--- src/rtl/usb_pkg.sv ---
// Shared types and defaults for the USB/FT245 transmit path.
package usb_pkg;

  localparam logic [7:0] SYNC_BYTE_DEFAULT = 8'hA5;

  typedef enum logic [1:0] {
    IDLE    = 2'd0,
    SYNC    = 2'd1,
    PAYLOAD = 2'd2,
    CSUM    = 2'd3
  } tx_state_t;

  // Running frame checksum: plain XOR over the payload bytes.
  function automatic logic [7:0] csum_step(input logic [7:0] acc, input logic [7:0] b);
    return acc ^ b;
  endfunction

endpackage

--- src/rtl/byte_fifo.sv ---
// Synchronous FIFO with occupancy count; head entry is visible on rd_data without a pop.
module byte_fifo #(
  parameter int DEPTH = 16,
  parameter int AW    = 4,
  parameter int W     = 9
) (
  input  logic          clk,
  input  logic          rst_n,
  input  logic          push,
  input  logic [W-1:0]  wr_data,
  input  logic          pop,
  output logic [W-1:0]  rd_data,
  output logic [AW:0]   count
);

  localparam logic [AW-1:0] PTR_ONE  = AW'(1);
  localparam logic [AW:0]   CNT_ONE  = (AW+1)'(1);
  localparam logic [AW:0]   CNT_FULL = (AW+1)'(DEPTH);

  logic [W-1:0]  mem_r [DEPTH];
  logic [AW-1:0] wr_ptr_r;
  logic [AW-1:0] rd_ptr_r;
  logic [AW:0]   count_r;
  logic          do_push_s;
  logic          do_pop_s;

  assign do_push_s = push && (count_r != CNT_FULL);
  assign do_pop_s  = pop && (count_r != '0);
  assign rd_data   = mem_r[rd_ptr_r];
  assign count     = count_r;

  // Storage array; contents are don't-care until written, so no reset.
  always_ff @(posedge clk) begin
    if (do_push_s) begin
      mem_r[wr_ptr_r] <= wr_data;
    end
  end

  // Pointers and occupancy; simultaneous push and pop leaves count unchanged.
  always_ff @(posedge clk or negedge rst_n) begin
    if (!rst_n) begin
      wr_ptr_r <= '0;
      rd_ptr_r <= '0;
      count_r  <= '0;
    end else begin
      if (do_push_s) begin
        wr_ptr_r <= wr_ptr_r + PTR_ONE;
      end
      if (do_pop_s) begin
        rd_ptr_r <= rd_ptr_r + PTR_ONE;
      end
      case ({do_push_s, do_pop_s})
        2'b10:   count_r <= count_r + CNT_ONE;
        2'b01:   count_r <= count_r - CNT_ONE;
        default: count_r <= count_r;
      endcase
    end
  end

endmodule

--- src/rtl/usb_tx_framer.sv ---
// Wraps buffered payload as SYNC + payload + XOR checksum and paces it by FT245 write transfers.
module usb_tx_framer
  import usb_pkg::*;
#(
  parameter int         DEPTH     = 16,
  parameter int         AW        = 4,
  parameter logic [7:0] SYNC_BYTE = SYNC_BYTE_DEFAULT
) (
  input  logic        clk,
  input  logic        _reset,
  input  logic [7:0]  tx_data,
  input  logic        tx_valid,
  input  logic        tx_last,
  output logic        tx_ready,
  input  logic        _txe,
  input  logic        _wr,
  output logic        _write_data,
  output logic [7:0]  data_to_pc,
  output logic        busy,
  output logic [15:0] frames_sent
);

  localparam logic [AW:0] CNT_FULL = (AW+1)'(DEPTH);
  localparam logic [AW:0] PEND_ONE = (AW+1)'(1);

  tx_state_t   state_r;
  tx_state_t   state_nxt_s;
  logic [7:0]  csum_r;
  logic [7:0]  csum_nxt_s;
  logic [AW:0] pending_r;
  logic [15:0] frames_sent_r;
  logic [8:0]  head_s;
  logic [AW:0] fifo_count_s;
  logic        fifo_full_s;
  logic        fifo_empty_s;
  logic        push_s;
  logic        pop_s;
  logic        frame_done_s;
  logic        xfer_s;
  logic        write_n_s;
  logic [7:0]  data_s;

  assign fifo_full_s  = (fifo_count_s == CNT_FULL);
  assign fifo_empty_s = (fifo_count_s == '0);
  assign tx_ready     = !fifo_full_s;
  assign push_s       = tx_valid && tx_ready;
  assign xfer_s       = !_wr && !_txe;

  byte_fifo #(
    .DEPTH (DEPTH),
    .AW    (AW),
    .W     (9)
  ) u_fifo (
    .clk     (clk),
    .rst_n   (_reset),
    .push    (push_s),
    .wr_data ({tx_last, tx_data}),
    .pop     (pop_s),
    .rd_data (head_s),
    .count   (fifo_count_s)
  );

  // Next-state, pop and output decode; outputs depend on registered state only.
  always_comb begin
    state_nxt_s  = state_r;
    csum_nxt_s   = csum_r;
    pop_s        = 1'b0;
    frame_done_s = 1'b0;
    write_n_s    = 1'b1;
    data_s       = 8'h00;
    case (state_r)
      IDLE: begin
        // A full FIFO with no complete frame starts a cut-through frame.
        if ((pending_r != '0) || fifo_full_s) begin
          state_nxt_s = SYNC;
        end else begin
          state_nxt_s = IDLE;
        end
      end
      SYNC: begin
        csum_nxt_s = 8'h00;
        write_n_s  = 1'b0;
        data_s     = SYNC_BYTE;
        if (xfer_s) begin
          state_nxt_s = PAYLOAD;
        end else begin
          state_nxt_s = SYNC;
        end
      end
      PAYLOAD: begin
        data_s = head_s[7:0];
        if (!fifo_empty_s) begin
          write_n_s = 1'b0;
          if (xfer_s) begin
            pop_s      = 1'b1;
            csum_nxt_s = csum_step(csum_r, head_s[7:0]);
            if (head_s[8]) begin
              state_nxt_s = CSUM;
            end else begin
              state_nxt_s = PAYLOAD;
            end
          end else begin
            state_nxt_s = PAYLOAD;
          end
        end else begin
          write_n_s = 1'b1;
        end
      end
      CSUM: begin
        write_n_s = 1'b0;
        data_s    = csum_r;
        if (xfer_s) begin
          frame_done_s = 1'b1;
          state_nxt_s  = IDLE;
        end else begin
          state_nxt_s = CSUM;
        end
      end
      default: begin
        state_nxt_s = IDLE;
      end
    endcase
  end

  // State, checksum, pending-frame and frame counters.
  always_ff @(posedge clk or negedge _reset) begin
    if (!_reset) begin
      state_r       <= IDLE;
      csum_r        <= 8'h00;
      pending_r     <= '0;
      frames_sent_r <= 16'h0000;
    end else begin
      state_r <= state_nxt_s;
      csum_r  <= csum_nxt_s;
      case ({push_s && tx_last, pop_s && head_s[8]})
        2'b10:   pending_r <= pending_r + PEND_ONE;
        2'b01:   pending_r <= pending_r - PEND_ONE;
        default: pending_r <= pending_r;
      endcase
      if (frame_done_s) begin
        frames_sent_r <= frames_sent_r + 16'd1;
      end
    end
  end

  assign _write_data = write_n_s;
  assign data_to_pc  = data_s;
  assign busy        = (state_r != IDLE);
  assign frames_sent = frames_sent_r;

endmodule
--- config.mk ---
export PLATFORM = asap7
export DESIGN_NAME = usb_tx_framer
export DESIGN_NICKNAME = d
export VERILOG_FILES = /design/src/rtl/usb_pkg.sv /design/src/rtl/byte_fifo.sv /design/src/rtl/usb_tx_framer.sv
export SDC_FILE = /design/constraint.sdc
export NUM_CORES = 1
export LEC_CHECK = 0
export BUFFER_PORTS_ARGS = -buffer_cell BUFx2_ASAP7_75t_R
export CORE_ASPECT_RATIO = 1.5
export CORE_MARGIN = 0.5
export CORE_UTILIZATION = 55
export CORNER = BC
export CTS_BUF_LIST = BUFx16f_ASAP7_75t_R
export CTS_CLUSTER_DIAMETER = 20
export DETAILED_ROUTE_END_ITERATION = 8
export GPL_ROUTABILITY_DRIVEN = 0
export PLACE_DENSITY_LB_ADDON = 0.08
export SLEW_MARGIN = 20
export SYNTH_ARGS = -nofsm -noshare
export SYNTH_HDL_FRONTEND = slang
export SYNTH_SLANG_ARGS = --single-unit
--- constraint.sdc ---
# times in ps, capacitances in fF
create_clock -name clk -period 320 [get_ports clk]
set_input_delay 16 -clock clk [delete_from_list [all_inputs] [get_ports clk]]
set_output_delay 16 -clock clk [all_outputs]
set_load 2 [all_outputs]
* Word-level counts from Yosys, hierarchy flattened *
Memory sizes are Yosys's and may differ from the RTL's.
Cells that the tools add are included.

operators by class
  $add $sub $neg = 7
  equality and inequality tests = 11
  mux-type cells = 21
  bitwise operators = 1
  reductions and logical operators = 20

operators by type and width
  operator               number
  $pmux 8 s3             1
  $pmux 5 s2             2
  $add 16x1->16 const B  1
  $mux 8                 2
  $pmux 8 s2             1
  $add 5x1->5 const B    2
  $reduce_bool 5->1      2
  $sub 5x1->5 const B    2
  $mux 1                 9
  $add 4x1->4 const B    2
  $eq 2x2->1 const B     4
  $mux 2                 4
  $pmux 2 s4             1
  $reduce_bool 2->1      4
  $xor 8x8->8            1
  $eq 2x1->1 const B     3
  $logic_and 1x1->1      6
  $eq 5x5->1 const B     1
  $logic_not 5->1        1
  $ne 5x5->1 const B     1
  $ne 2x2->1 const B     2
  $logic_not 1->1        3
  $reduce_and 3->1       1
  $logic_not 2->1        1
  other kinds (3)        3

storage, ports and cells
  flip-flop bits (word level) = 44
  bits in writable memories = 144
  input bits = 14
  output and inout port bits = 27
  logic and storage cells = 68
  memories kept = 1

memory list
  memory        depth  width  rd ports  clocked after memory_dff  wr ports  RTL line         source
  u_fifo.mem_r  16     9      1         0                         1         byte_fifo.sv:20  logic [W-1:0] mem_r [DEPTH];

* Logic depth before layout (Yosys ltp) *
Gate-level depths: netlist (run 1).

  depth in word-level cells = 8
  mapped depth = 14
  depth with buffers taken out = 12

* Modules after synthesis *
From an unflattened synthesis (run 1), not the netlist that was laid out.

unflattened totals
  cell total of the unflattened synthesis = 1016
  area total of the unflattened synthesis = 135.448 µm²

modules (own cells, without submodules)
  module         instances  cells an instance  area an instance (µm²)  sequential area each (µm²)
  byte_fifo      1          843                109.510                 46.918
  usb_tx_framer  1          173                25.938                  11.751

* Least setup slack after synthesis (run 1) *
Ideal clock, no wire load.

  path type = register to register
  start = register u_fifo.rd_ptr_r[0]
  end = register pending_r[3]
  library setup time = 14.7 ps
  data arrival time = 324.2 ps
  data required time = 305.3 ps
  path slack = -18.9 ps
  cell stages (with the launch flop) = 15
  path buffers = 2
  clock period less this slack = 338.9 ps
  cells stage by stage = DFFASRHQNx1 BUFx2 BUFx2 NAND2x1 OA211x2 OR4x1 AND4x1 NAND3x1 INVx1 FAx1 INVx1 FAx1 AND4x1 AO21x1 XNOR2x2

on the way
  cells in the longest elaborated chain, start to end = 4
  elaborated cells on any way between the ends = 6
  classes of those cells = 2 x eq/ne; 1 x mux; 2 x reduce/logical; 1 x memory

RTL lines
  item                                                    RTL line              source
  start, declared                                         byte_fifo.sv:22       logic [AW-1:0] rd_ptr_r;
  start signal, assigned                                  byte_fifo.sv:50       rd_ptr_r <= rd_ptr_r + PTR_ONE;
  $mem_v2 16x9 *                                          n/a
  $logic_and 1x1->1 *                                     usb_tx_framer.sv:135  case ({push_s && tx_last, pop_s && head_s[8]})
  $eq 2x1->1 / $eq 2x2->1 (equally long branches)         usb_tx_framer.sv:135
  $pmux 5 s2 / $reduce_bool 2->1 (equally long branches)  n/a
  end signal, assigned                                    usb_tx_framer.sv:136  2'b10: pending_r <= pending_r + PEND_ONE;
  end signal, assigned                                    usb_tx_framer.sv:137  2'b01: pending_r <= pending_r - PEND_ONE;
  end signal, assigned                                    usb_tx_framer.sv:138  default: pending_r <= pending_r;
  end, declared                                           usb_tx_framer.sv:30   logic [AW:0] pending_r;

Every way passes the cells marked *; elsewhere a longest branch is shown, timed or not.
A chain may end at the register's enable or synchronous reset.

* Worst setup path after layout (run 1) *
  start = register u_fifo.rd_ptr_r[1]
  end = register pending_r[3]

Same word-level chain as after synthesis.

==> impl_metrics.yaml, run 1 <==
global_route:
  grtUsagem3_pct: 26.98
  grt_pass1_wl_um: 4118
  m2_usage_pct: 25.54
  grtUsageTotal_pct: 11.88
  grt-busiest-layer: "M3"
  gr-usage-m4_pct: 2.327
  grt.overflow.total: 0
  grt_pass1_vias: 7984
  grt_max_degree: 61
logic_synthesis:
  synth_comb_area_leader: "compound AO/OA/AOI/OAI gates"
  ys_top_cells_by_area: "DFFHQNx1 (32%), DFFASRHQNx1 (13%), AO21x1 (9.4%)"
  syn_area_um2: 132.8
  ys_ff_latch: 188
  synth_commonest_cells: "DFFHQNx1 (144), AO21x1 (142), NOR2x1 (121)"
  yosysWarningCount: 1
  synth_flop_cell: "DFFHQNx1"
  synth-xor-area-share_pct: 3.392
  ys_seq_area_share_pct: 44.17
  avgSynthCellArea_um2: 0.1300
  synthSimpleGateAreaFrac_pct: 21.87
  synth_most_common_cell: "DFFHQNx1"
  synth_compound_area_share_pct: 22.23
  async_flop_share_pct: 23.40
  yosysUniqueCellTypes: 28
  synth_area_leader_cell: "DFFHQNx1"
  syn_inst: 1022
  synth_fa_ha_area_share_pct: 0.6147
  synth_top_cell_area_share_pct: 31.61
floorplan:
  rows: 70
  die_width_um: 13.69
  floorplan.initialDensity_pct: 55.62
  die_area_um2: 274.2
  die_h_um: 20.03
  ios: 41
  core_area_um2: 238.8
clocking:
  cts_made_buffers: 17
  cts.reportedPaths.clkPinSlew_ps: 11
  htree_num_levels: 4
  cts_root_buffer: "BUFx16f"
  cts_buffer_depth: 2
  cts_tree: "done"
  cts_sinks: 188
  worstSkewPairLatency_ps: 51
sta:
  clock_skew_ps: 7.953
  tightest_slew_ps: 157.1
  setup_viol: 0
  finalCritPeriodShare_pct: 99.04
  clock.fmax_ghz: 3.155
  slew_violations: 0
  finalHoldViolCount: 0
  min_period_ps: 316.9
  slew_headroom_pct: 50.90
placement:
  place_hpwl_um: 1806
  io_buffers: 40
  dp.cells: 1200
run_status:
  status: "complete, no violations"
critical_path:
  cp.arrival_ps: 347
  crit_path_end_kind: "flip-flop"
  worstPathMaxFanout: 4
  startpoint_type: "flip-flop"
  path_class: "reg2reg"
  cp.required_ps: 350
job:
  cap_violations: 0
layout:
  fin_nets: 1120
  diodes: 0
  synthToLayoutAreaGrowth_pct: 11.90
  drive_gt1_share_pct: 27.94
  finalNonFillerCells: 1253
drt:
  via_count: 8917
  postRouteAntennaNets: 0
  firstDrtPassIters: 4
  drtIter0Drc: 239
  drt_wl_total_um: 2716
  wire_per_inst_um: 2.168
  drc: 0
  drt-vias-per-instance: 7.117
power_and_ir_drop:
  cellPowerDensity_mw_per_mm2: 36050
  leakage_nw: 87.21
  power_mw: 5.358
  vdd_drop_max_mv: 8.833
worst_hold_path:
  hold_path_class: "in2async"
==> state kept, by name (all words and copies together) (netlist names) <==
name / count
csum_r: 8
u_fifo.count: 5
frames_sent: 16
state_r: 2
u_fifo.wr_ptr_r: 4
u_fifo.mem_r: 144
pending_r: 5
u_fifo.rd_ptr_r: 4
==> worst paths after layout <==
kind                                                      from                             to  slack (ps)  depth (start not counted)
max in group asynchronous                               _reset          csum_r[5]$_DFFE_PN0P_         277                          2
worst min register to register     frames_sent[15]$_DFFE_PN0P_    frames_sent[15]$_DFFE_PN0P_          42                          2
min in group clk                                    tx_data[5]  u_fifo.mem_r[14][5]$_DFFE_PP_           3                          2
worst max register to register  u_fifo.rd_ptr_r[1]$_DFFE_PN0P_       pending_r[3]$_DFFE_PN0P_           3                         13
worst min-delay path                                    _reset    frames_sent[15]$_DFFE_PN0P_           1                          2
worst max-delay path            u_fifo.rd_ptr_r[1]$_DFFE_PN0P_       pending_r[3]$_DFFE_PN0P_           3                         13
==> where the power goes <==
| part | internal [mW] | total [mW] | switching [mW] |
|---|---|---|---|
| sequential | 1.65 | 2.00 | 0.350 |
| combinational | 1.34 | 2.47 | 1.13 |
| clock | 0.526 | 0.888 | 0.361 |
==> area by class of cell <==
cell class	instances	area [µm²]
Tap cell	140	4.082
Tie cell	44	1.925
Inverter	107	4.753
Sequential cell	188	58.67
Timing Repair Buffer	93	8.515
Clock buffer	18	5.774
Clock inverter	12	0.7436
Fill cell	1308	90.19
Multi-Input combinational cell	651	64.17
==> per-layer routing <==
layer | wire length [µm] | vias to the layer above | share of wire, %
M1 | - | 3484 | -
M2 | 993 | 5028 | 37
M3 | 1513 | 374 | 56
M4 | 175 | 31 | 6.4
M5 | 33 | 0 | 1.2
M6 | 0 | 0 | 0
M7 | 0 | - | 0
==> cells by family after synthesis <==
logic type | Yosys count
compound gates | 293
simple gates | 326
xor+xnor | 28
buf+inv | 182
flops | 188
fa+ha+maj | 4
other cells | 1
==> metrics by stage <==
step           cell area [µm²]  worst slack [ps]  hold WS, ps  util, %  setup TNS (ps)
3_3_place_gp             139.1             14.53        41.74    58.25               0
5_1_grt                  148.6            -1.576        1.712    62.23          -1.576
6_report                 148.6             3.069        1.421    62.23               0
3_5_place_dp             139.1             12.41        41.96    58.25               0
2_1_floorplan            134.9             3.000      -0.9035        -               0
4_1_cts                  146.6             1.168       0.7696    61.39               0
==> critical path, cell delays in order (launching register included) <==
cell	delay (ps)
DFFASRHQNx1	48
BUFx6f	19
BUFx3	14
OA211x2	25
OR4x1	26
AND4x2	18
NAND3x2	15
INVx3	10
FAx1	20
INVx1	15
FAx1	24
AND4x1	26
AO21x1	13
XNOR2x2	21
==> cell usage in the layout, fill, tap and decap left out, types with 20 or more instances in the layout <==
cell,netlist,layout
OR3x1,35,35
DFFHQNx1,144,144
XNOR2x2,27,27
NAND2x1,96,96
INVx1,107,107
BUFx16f,0,20
NOR2x1,121,121
DFFASRHQNx1,44,44
BUFx3,0,40
OA211x2,80,80
AO21x1,142,142
OA21x2,44,44
AND2x2,30,30
TIEHIx1,1,44
BUFx2,74,44
==> timing repair <==
item | in CTS | in global routing
endpoints found under the hold margin | 20 | 0
gates resized for setup | 10 | 18
gates cloned | 3 | 2
pin swaps | 0 | 13
setup endpoints to repair | 4 | 6
hold buffers | 5 | 0
setup buffers | 1 | 12
(Power assumes the default switching activity.)
==> inputs of run 2 (changes only) <==
--- a/config.mk
+++ b/config.mk
@@ -14,8 +14,9 @@
 export CTS_CLUSTER_DIAMETER = 20
 export DETAILED_ROUTE_END_ITERATION = 8
 export GPL_ROUTABILITY_DRIVEN = 0
-export PLACE_DENSITY_LB_ADDON = 0.08
+export PLACE_DENSITY_LB_ADDON = 0.1
 export SLEW_MARGIN = 20
 export SYNTH_ARGS = -nofsm -noshare
 export SYNTH_HDL_FRONTEND = slang
 export SYNTH_SLANG_ARGS = --single-unit
+export TNS_END_PERCENT = 50
==> run 2 against run 1 <==
Via count rose by 0.49%. Global-route usage rose by 0.26 points. Core utilization rose by 0.055 points. Clock skew rose by 3.2 ps. Count of clock-buffer cells in the layout did not move. Total power rose by 0.51%. Register-to-register slack got worse by 3 ps. First-iteration DRC count fell by 14%. Maximum frequency fell by 0.82%. Routed wire length rose by 1.7%. Largest cell class unchanged.
==> impl_metrics.yaml, run 2 (same netlist as run 1, synthesis figures left out) <==
power_and_ir_drop:
  p_sw_share_pct: 34.64
  cellPowerDensity_mw_per_mm2: 36200
  seq_power_share_pct: 37.2
  power.internal_mw: 3.519
  vdd_drop_max_mv: 8.479
  comb_power_share_pct: 46.0
  leakage_nw: 87.38
  clkPwrFrac_pct: 16.8
  p_switching_mw: 1.866
critical_path:
  crit_path_end_kind: "flip-flop"
  startpoint_type: "flip-flop"
  worstPathMaxFanout: 6
  cp.required_ps: 355
  cp.arrival_ps: 354
  worst-r2r-cell-count: 14
  critPathTopFamily: "simple AND/OR/NAND/NOR gates"
  reg2reg_from: "u_fifo.rd_ptr_r[0]$_DFFE_PN0P_"
  r2r-end: "pending_r[3]$_DFFE_PN0P_"
  path_class: "reg2reg"
  slowest_stage: "DFFASRHQNx1"
  slowest_delay_ps: 42
  r2r_setup_slack_ps: 0.4
  cp_cell_sequence: "BUFx6f, BUFx6f, NAND2x1, OA211x2, OR4x1, AND4x2, NAND3x2, INVx3, FAx1, INVx1, FAx1, AND4x1, AO21x1, XNOR2x2"
  cp.buffers_inverters: 4
sta:
  slew_violations: 0
  finalCritPeriodShare_pct: 99.86
  tightest_slew_ps: 147.1
  clock_skew_ps: 11.13
  slew_headroom_pct: 54.04
  clock.fmax_ghz: 3.129
  finalHoldViolCount: 0
  rsz0062_at_grt: "true"
  setup_viol: 0
  tns_ps: 0
  min_period_ps: 319.6
worst_hold_path:
  whs_path_depth: 2
  hold_path_class: "in2reg"
  hold_end: "u_fifo.mem_r[6][8]$_DFFE_PP_"
  worstHoldStart: "tx_last"
floorplan:
  rows: 70
  die_area_um2: 274.2
  ios: 41
  die_width_um: 13.69
  floorplan.initialDensity_pct: 55.62
  die_h_um: 20.03
  core_area_um2: 238.8
layout:
  seq_area_um2: 58.67
  largest-register: "u_fifo.mem_r"
  multiInputGateArea_um2: 64.22
  mostFrequentLayoutCells: "DFFHQNx1 (144), AO21x1 (142), NOR2x1 (121)"
  fillerInstances: 1331
  drive_gt1_share_pct: 28.11
  postLayoutCoreUtil_pct: 62.29
  diodes: 0
  synthToLayoutAreaGrowth_pct: 12.00
  largest_reg_flops: 144
  finalNonFillerCells: 1250
  fin_nets: 1116
  final_common_cell: "DFFHQNx1"
clocking:
  cts_root_buffer: "BUFx16f"
  cts_made_buffers: 17
  cts_tree: "done"
  cts_buffer_depth: 2
  cts_sinks: 188
  worstSkewPairLatency_ps: 52
  htree_num_levels: 4
  cts.reportedPaths.clkPinSlew_ps: 11
drt:
  firstDrtPassIters: 3
  drt-vias-per-instance: 7.169
  via_count: 8961
  postRouteAntennaNets: 0
  wire_per_inst_um: 2.210
  drt_wl_total_um: 2762
  drtIter0Drc: 206
  drc: 0
job:
  cap_violations: 0
global_route:
  grt_pass1_vias: 8055
  grtUsageTotal_pct: 12.14
  grt_max_degree: 65
  grt_pass1_wl_um: 4213
  grt.overflow.total: 0
run_status:
  status: "complete, no violations"
placement:
  dp.cells: 1196
  io_buffers: 40
  place_hpwl_um: 1825
run 2: worst max-delay path by stage:
stage                                         startpoint  slack (ps)                       end  cells past startpoint
after CTS                 u_fifo.rd_ptr_r[0]$_DFFE_PN0P_         0.6  pending_r[3]$_DFFE_PN0P_                     13
after global placement    u_fifo.rd_ptr_r[0]$_DFFE_PN0P_           8  pending_r[3]$_DFFE_PN0P_                     13
after global routing      u_fifo.rd_ptr_r[0]$_DFFE_PN0P_          -5  pending_r[3]$_DFFE_PN0P_                     14
final                     u_fifo.rd_ptr_r[0]$_DFFE_PN0P_         0.4  pending_r[3]$_DFFE_PN0P_                     14
after detailed placement  u_fifo.rd_ptr_r[0]$_DFFE_PN0P_           4  pending_r[3]$_DFFE_PN0P_                     13
after floorplan           u_fifo.rd_ptr_r[0]$_DFFE_PN0P_           3  pending_r[3]$_DFFE_PN0P_                     14
run 2: final cells by class:
cell class,count,share of cell area (%)
flip-flops and latches,188,39.44
multi-input cells,651,43.17
inverters,107,3.195
well taps,140,2.744
clock inverters,13,0.6371
repair buffers,89,5.636
clock buffers,18,3.881
tie cells,44,1.294
run 2: through the flow:
stage,cell area [µm²],power (mW),hold slack [ps],setup WS [ps]
4_1_cts,146.7,5.290,0.4231,0.5974
3_5_place_dp,138.8,4.350,41.69,4.411
5_1_grt,148.8,5.538,0.6409,-5.485
3_3_place_gp,138.8,4.337,41.80,8.256
2_1_floorplan,134.9,4.068,-0.9035,3.000
6_report,148.8,5.385,0.9712,0.4380
run 2: worst register-to-register path, stage by stage, from the launching register on:
cell and delay, ps:
DFFASRHQNx1 42, BUFx6f 19, BUFx6f 18, NAND2x1 7, OA211x2 26, OR4x1 27
AND4x2 17, NAND3x2 16, INVx3 9, FAx1 19, INVx1 17, FAx1 25
AND4x1 27, AO21x1 13, XNOR2x2 21
run 2: layer usage:
layer	GRT usage [%]	vias to the layer above	wire length [µm]
M1	-	3479	-
M2	26.02	5046	981
M3	27.70	400	1543
M4	2.112	36	195
M5	2.616	0	41
M6	0	0	0
M7	0	-	0
run 2: power groups by stage:
stage | Clock (mW) | Combinational, mW | Sequential [mW]
after global routing | 0.935 | 2.57 | 2.03
after detailed placement | 0 | 2.33 | 2.02
final | 0.906 | 2.48 | 2.00
after floorplan | 0 | 2.09 | 1.98
after global placement | 0 | 2.31 | 2.02
after CTS | 0.913 | 2.37 | 2.00
run 2: repair_timing:
action / in CTS / in global routing
hold buffers: 4 / 0
endpoints found under the setup margin: 8 / 7
gates cloned: 3 / 4
pin swaps: 6 / 17
resized for setup: 17 / 17
setup buffers: 2 / 10
endpoints found under the hold margin: 21 / 0
==> inputs of run 3 (changes only) <==
--- a/config.mk
+++ b/config.mk
@@ -14,7 +14,7 @@
 export CTS_CLUSTER_DIAMETER = 20
 export DETAILED_ROUTE_END_ITERATION = 8
 export GPL_ROUTABILITY_DRIVEN = 0
-export PLACE_DENSITY_LB_ADDON = 0.1
+export PLACE_DENSITY = 0.76
 export SLEW_MARGIN = 20
 export SYNTH_ARGS = -nofsm -noshare
 export SYNTH_HDL_FRONTEND = slang
==> run 3 against run 2 <==
Global-route usage shrank 0.53 points. Sequential power is essentially flat. Combinational power decreased by 3%. Maximum frequency rose by 0.39%. Routed wire length fell by 6.3%. Die area unchanged. Worst setup slack gained 1.2 ps. First-iteration DRC count is 19% lower. Total power is essentially flat. Sequential cell count unchanged. Final area decreased by 0.23%. Count of clock-buffer cells in the layout increased by 2. Largest cell class unchanged.
==> impl_metrics.yaml, run 3 (same netlist as run 1, synthesis figures left out) <==
layout:
  diodes: 0
  largest_reg_flops: 144
  mostFrequentLayoutCells: "DFFHQNx1 (144), AO21x1 (142), NOR2x1 (121)"
  largest-register: "u_fifo.mem_r"
  synthToLayoutAreaGrowth_pct: 11.74
  drive_gt1_share_pct: 27.04
  fillerInstances: 1232
  fin_nets: 1107
  final_common_cell: "DFFHQNx1"
  multiInputGateArea_um2: 64.04
  seq_area_um2: 58.67
global_route:
  grtUsageTotal_pct: 11.61
  grt.overflow.total: 0
  grt_max_degree: 52
  grt_pass1_vias: 8130
  grt_pass1_wl_um: 4069
drt:
  drt_wl_total_um: 2587
  drc: 0
  drtIter0Drc: 166
  postRouteAntennaNets: 0
  via_count: 8796
  firstDrtPassIters: 3
  drt-vias-per-instance: 7.082
  wire_per_inst_um: 2.083
critical_path:
  path_class: "reg2out"
  worstPathMaxFanout: 51
  startpoint_type: "flip-flop"
  worst-r2r-cell-count: 12
  r2r_setup_slack_ps: 5
  r2r-end: "pending_r[3]$_DFFE_PN0P_"
  crit_path_end_kind: "primary output"
  cp.arrival_ps: 302
  cp.required_ps: 304
  reg2reg_from: "u_fifo.rd_ptr_r[1]$_DFFE_PN0P_"
sta:
  min_period_ps: 318.3
  rsz0062_at_grt: "true"
  finalCritPeriodShare_pct: 99.48
  clock_skew_ps: 8.850
  finalHoldViolCount: 0
  setup_viol: 0
  clock.fmax_ghz: 3.141
  slew_violations: 0
  slew_headroom_pct: 49.61
  tns_ps: 0
  setup_ws_ps: 1.667
  tightest_slew_ps: 161.3
floorplan:
  rows: 70
  ios: 41
  die_h_um: 20.03
  core_area_um2: 238.8
  die_width_um: 13.69
  floorplan.initialDensity_pct: 55.62
  die_area_um2: 274.2
clocking:
  cts_sinks: 188
  cts.reportedPaths.clkPinSlew_ps: 10
  htree_num_levels: 4
  cts_tree: "done"
  worstSkewPairLatency_ps: 51
  cts_root_buffer: "BUFx16f"
  cts_buffer_depth: 2
  cts_made_buffers: 17
placement:
  post-place-ws_ps: 5.322
  place_hpwl_um: 1738
  io_buffers: 40
power_and_ir_drop:
  cellPowerDensity_mw_per_mm2: 36260
  leakage_nw: 86.84
  vdd_drop_max_mv: 9.401
worst_hold_path:
  hold_path_class: "in2reg"
  worstHoldStart: "tx_data[1]"
  hold_end: "u_fifo.mem_r[2][1]$_DFFE_PP_"
  whs_path_depth: 2
run_status:
  status: "complete, no violations"
job:
  cap_violations: 0
==> run 3: changes by cell type in the layout (fill, tap and decap cells not counted), sizes merged <==
cell     change
CKINVDC      +2
BUF          -7
INV          -3
==> run 3: area by class of cell <==
class / instances / area share [%]
multi-input combinational: 651 / 43.14
sequential: 188 / 39.53
timing repair buffer: 80 / 4.843
clock buffer: 20 / 4.322
inverter: 107 / 3.183
tap: 140 / 2.750
tie: 44 / 1.297
clock inverter: 12 / 0.9332
==> run 3: through the flow <==
step | utilization [%] | instances | cell area [µm²] | hold slack (ps) | power (mW)
floorplan | - | 1065 | 134.9 | -0.9035 | 4.068
global placement | 58.27 | 1201 | 139.2 | 42.84 | 4.331
detailed placement | 58.27 | 1201 | 139.2 | 43.45 | 4.346
CTS | 61.74 | 1236 | 147.4 | 0.3816 | 5.332
global route | 62.15 | 1242 | 148.4 | 0.9770 | 5.543
finish | 62.15 | 1242 | 148.4 | 1.577 | 5.382
==> run 3: layer usage <==
metal,wire (µm),GRT usage [%],share of wire [%],vias up
M1,-,-,-,3460
M2,917,24.53,35,4854
M3,1417,26.29,55,433
M4,207,2.641,8.0,49
M5,45,2.528,1.7,0
M6,0,0,0,0
M7,0,0,0,-
==> run 3: worst max-delay path by stage <==
stage / endpoint / from / cells after the start
after floorplan: pending_r[3]$_DFFE_PN0P_ / u_fifo.rd_ptr_r[0]$_DFFE_PN0P_ / 14
final: data_to_pc[6] / u_fifo.rd_ptr_r[0]$_DFFE_PN0P_ / 9
after global placement: pending_r[3]$_DFFE_PN0P_ / u_fifo.rd_ptr_r[1]$_DFFE_PN0P_ / 12
after global routing: pending_r[3]$_DFFE_PN0P_ / u_fifo.rd_ptr_r[1]$_DFFE_PN0P_ / 12
after CTS: data_to_pc[6] / u_fifo.rd_ptr_r[1]$_DFFE_PN0P_ / 7
after detailed placement: pending_r[3]$_DFFE_PN0P_ / u_fifo.rd_ptr_r[1]$_DFFE_PN0P_ / 12
==> run 3: report_power, final <==
part / internal [mW] / switching (mW)
Sequential: 1.65 / 0.350
Combinational: 1.29 / 1.11
Clock: 0.590 / 0.390
Total: 3.53 / 1.85
==> run 3: worst max-delay path, stage by stage, from the launching register on <==
cell and delay (ps):
DFFASRHQNx1 48, BUFx6f 21, BUFx12f 17, NAND2x1 8, OA211x2 26, OR3x1 22
OA211x2 31, OR3x1 21, OA211x2 26, BUFx2 17
==> run 3: what timing repair did <==
action                                  CTS  global route
setup buffers                             1             2
pin swaps                                 0             7
resized for setup                        12            11
hold buffers                              2             0
cloned                                    0             4
endpoints found under the setup margin    6             4
hold endpoints to repair                 19             0
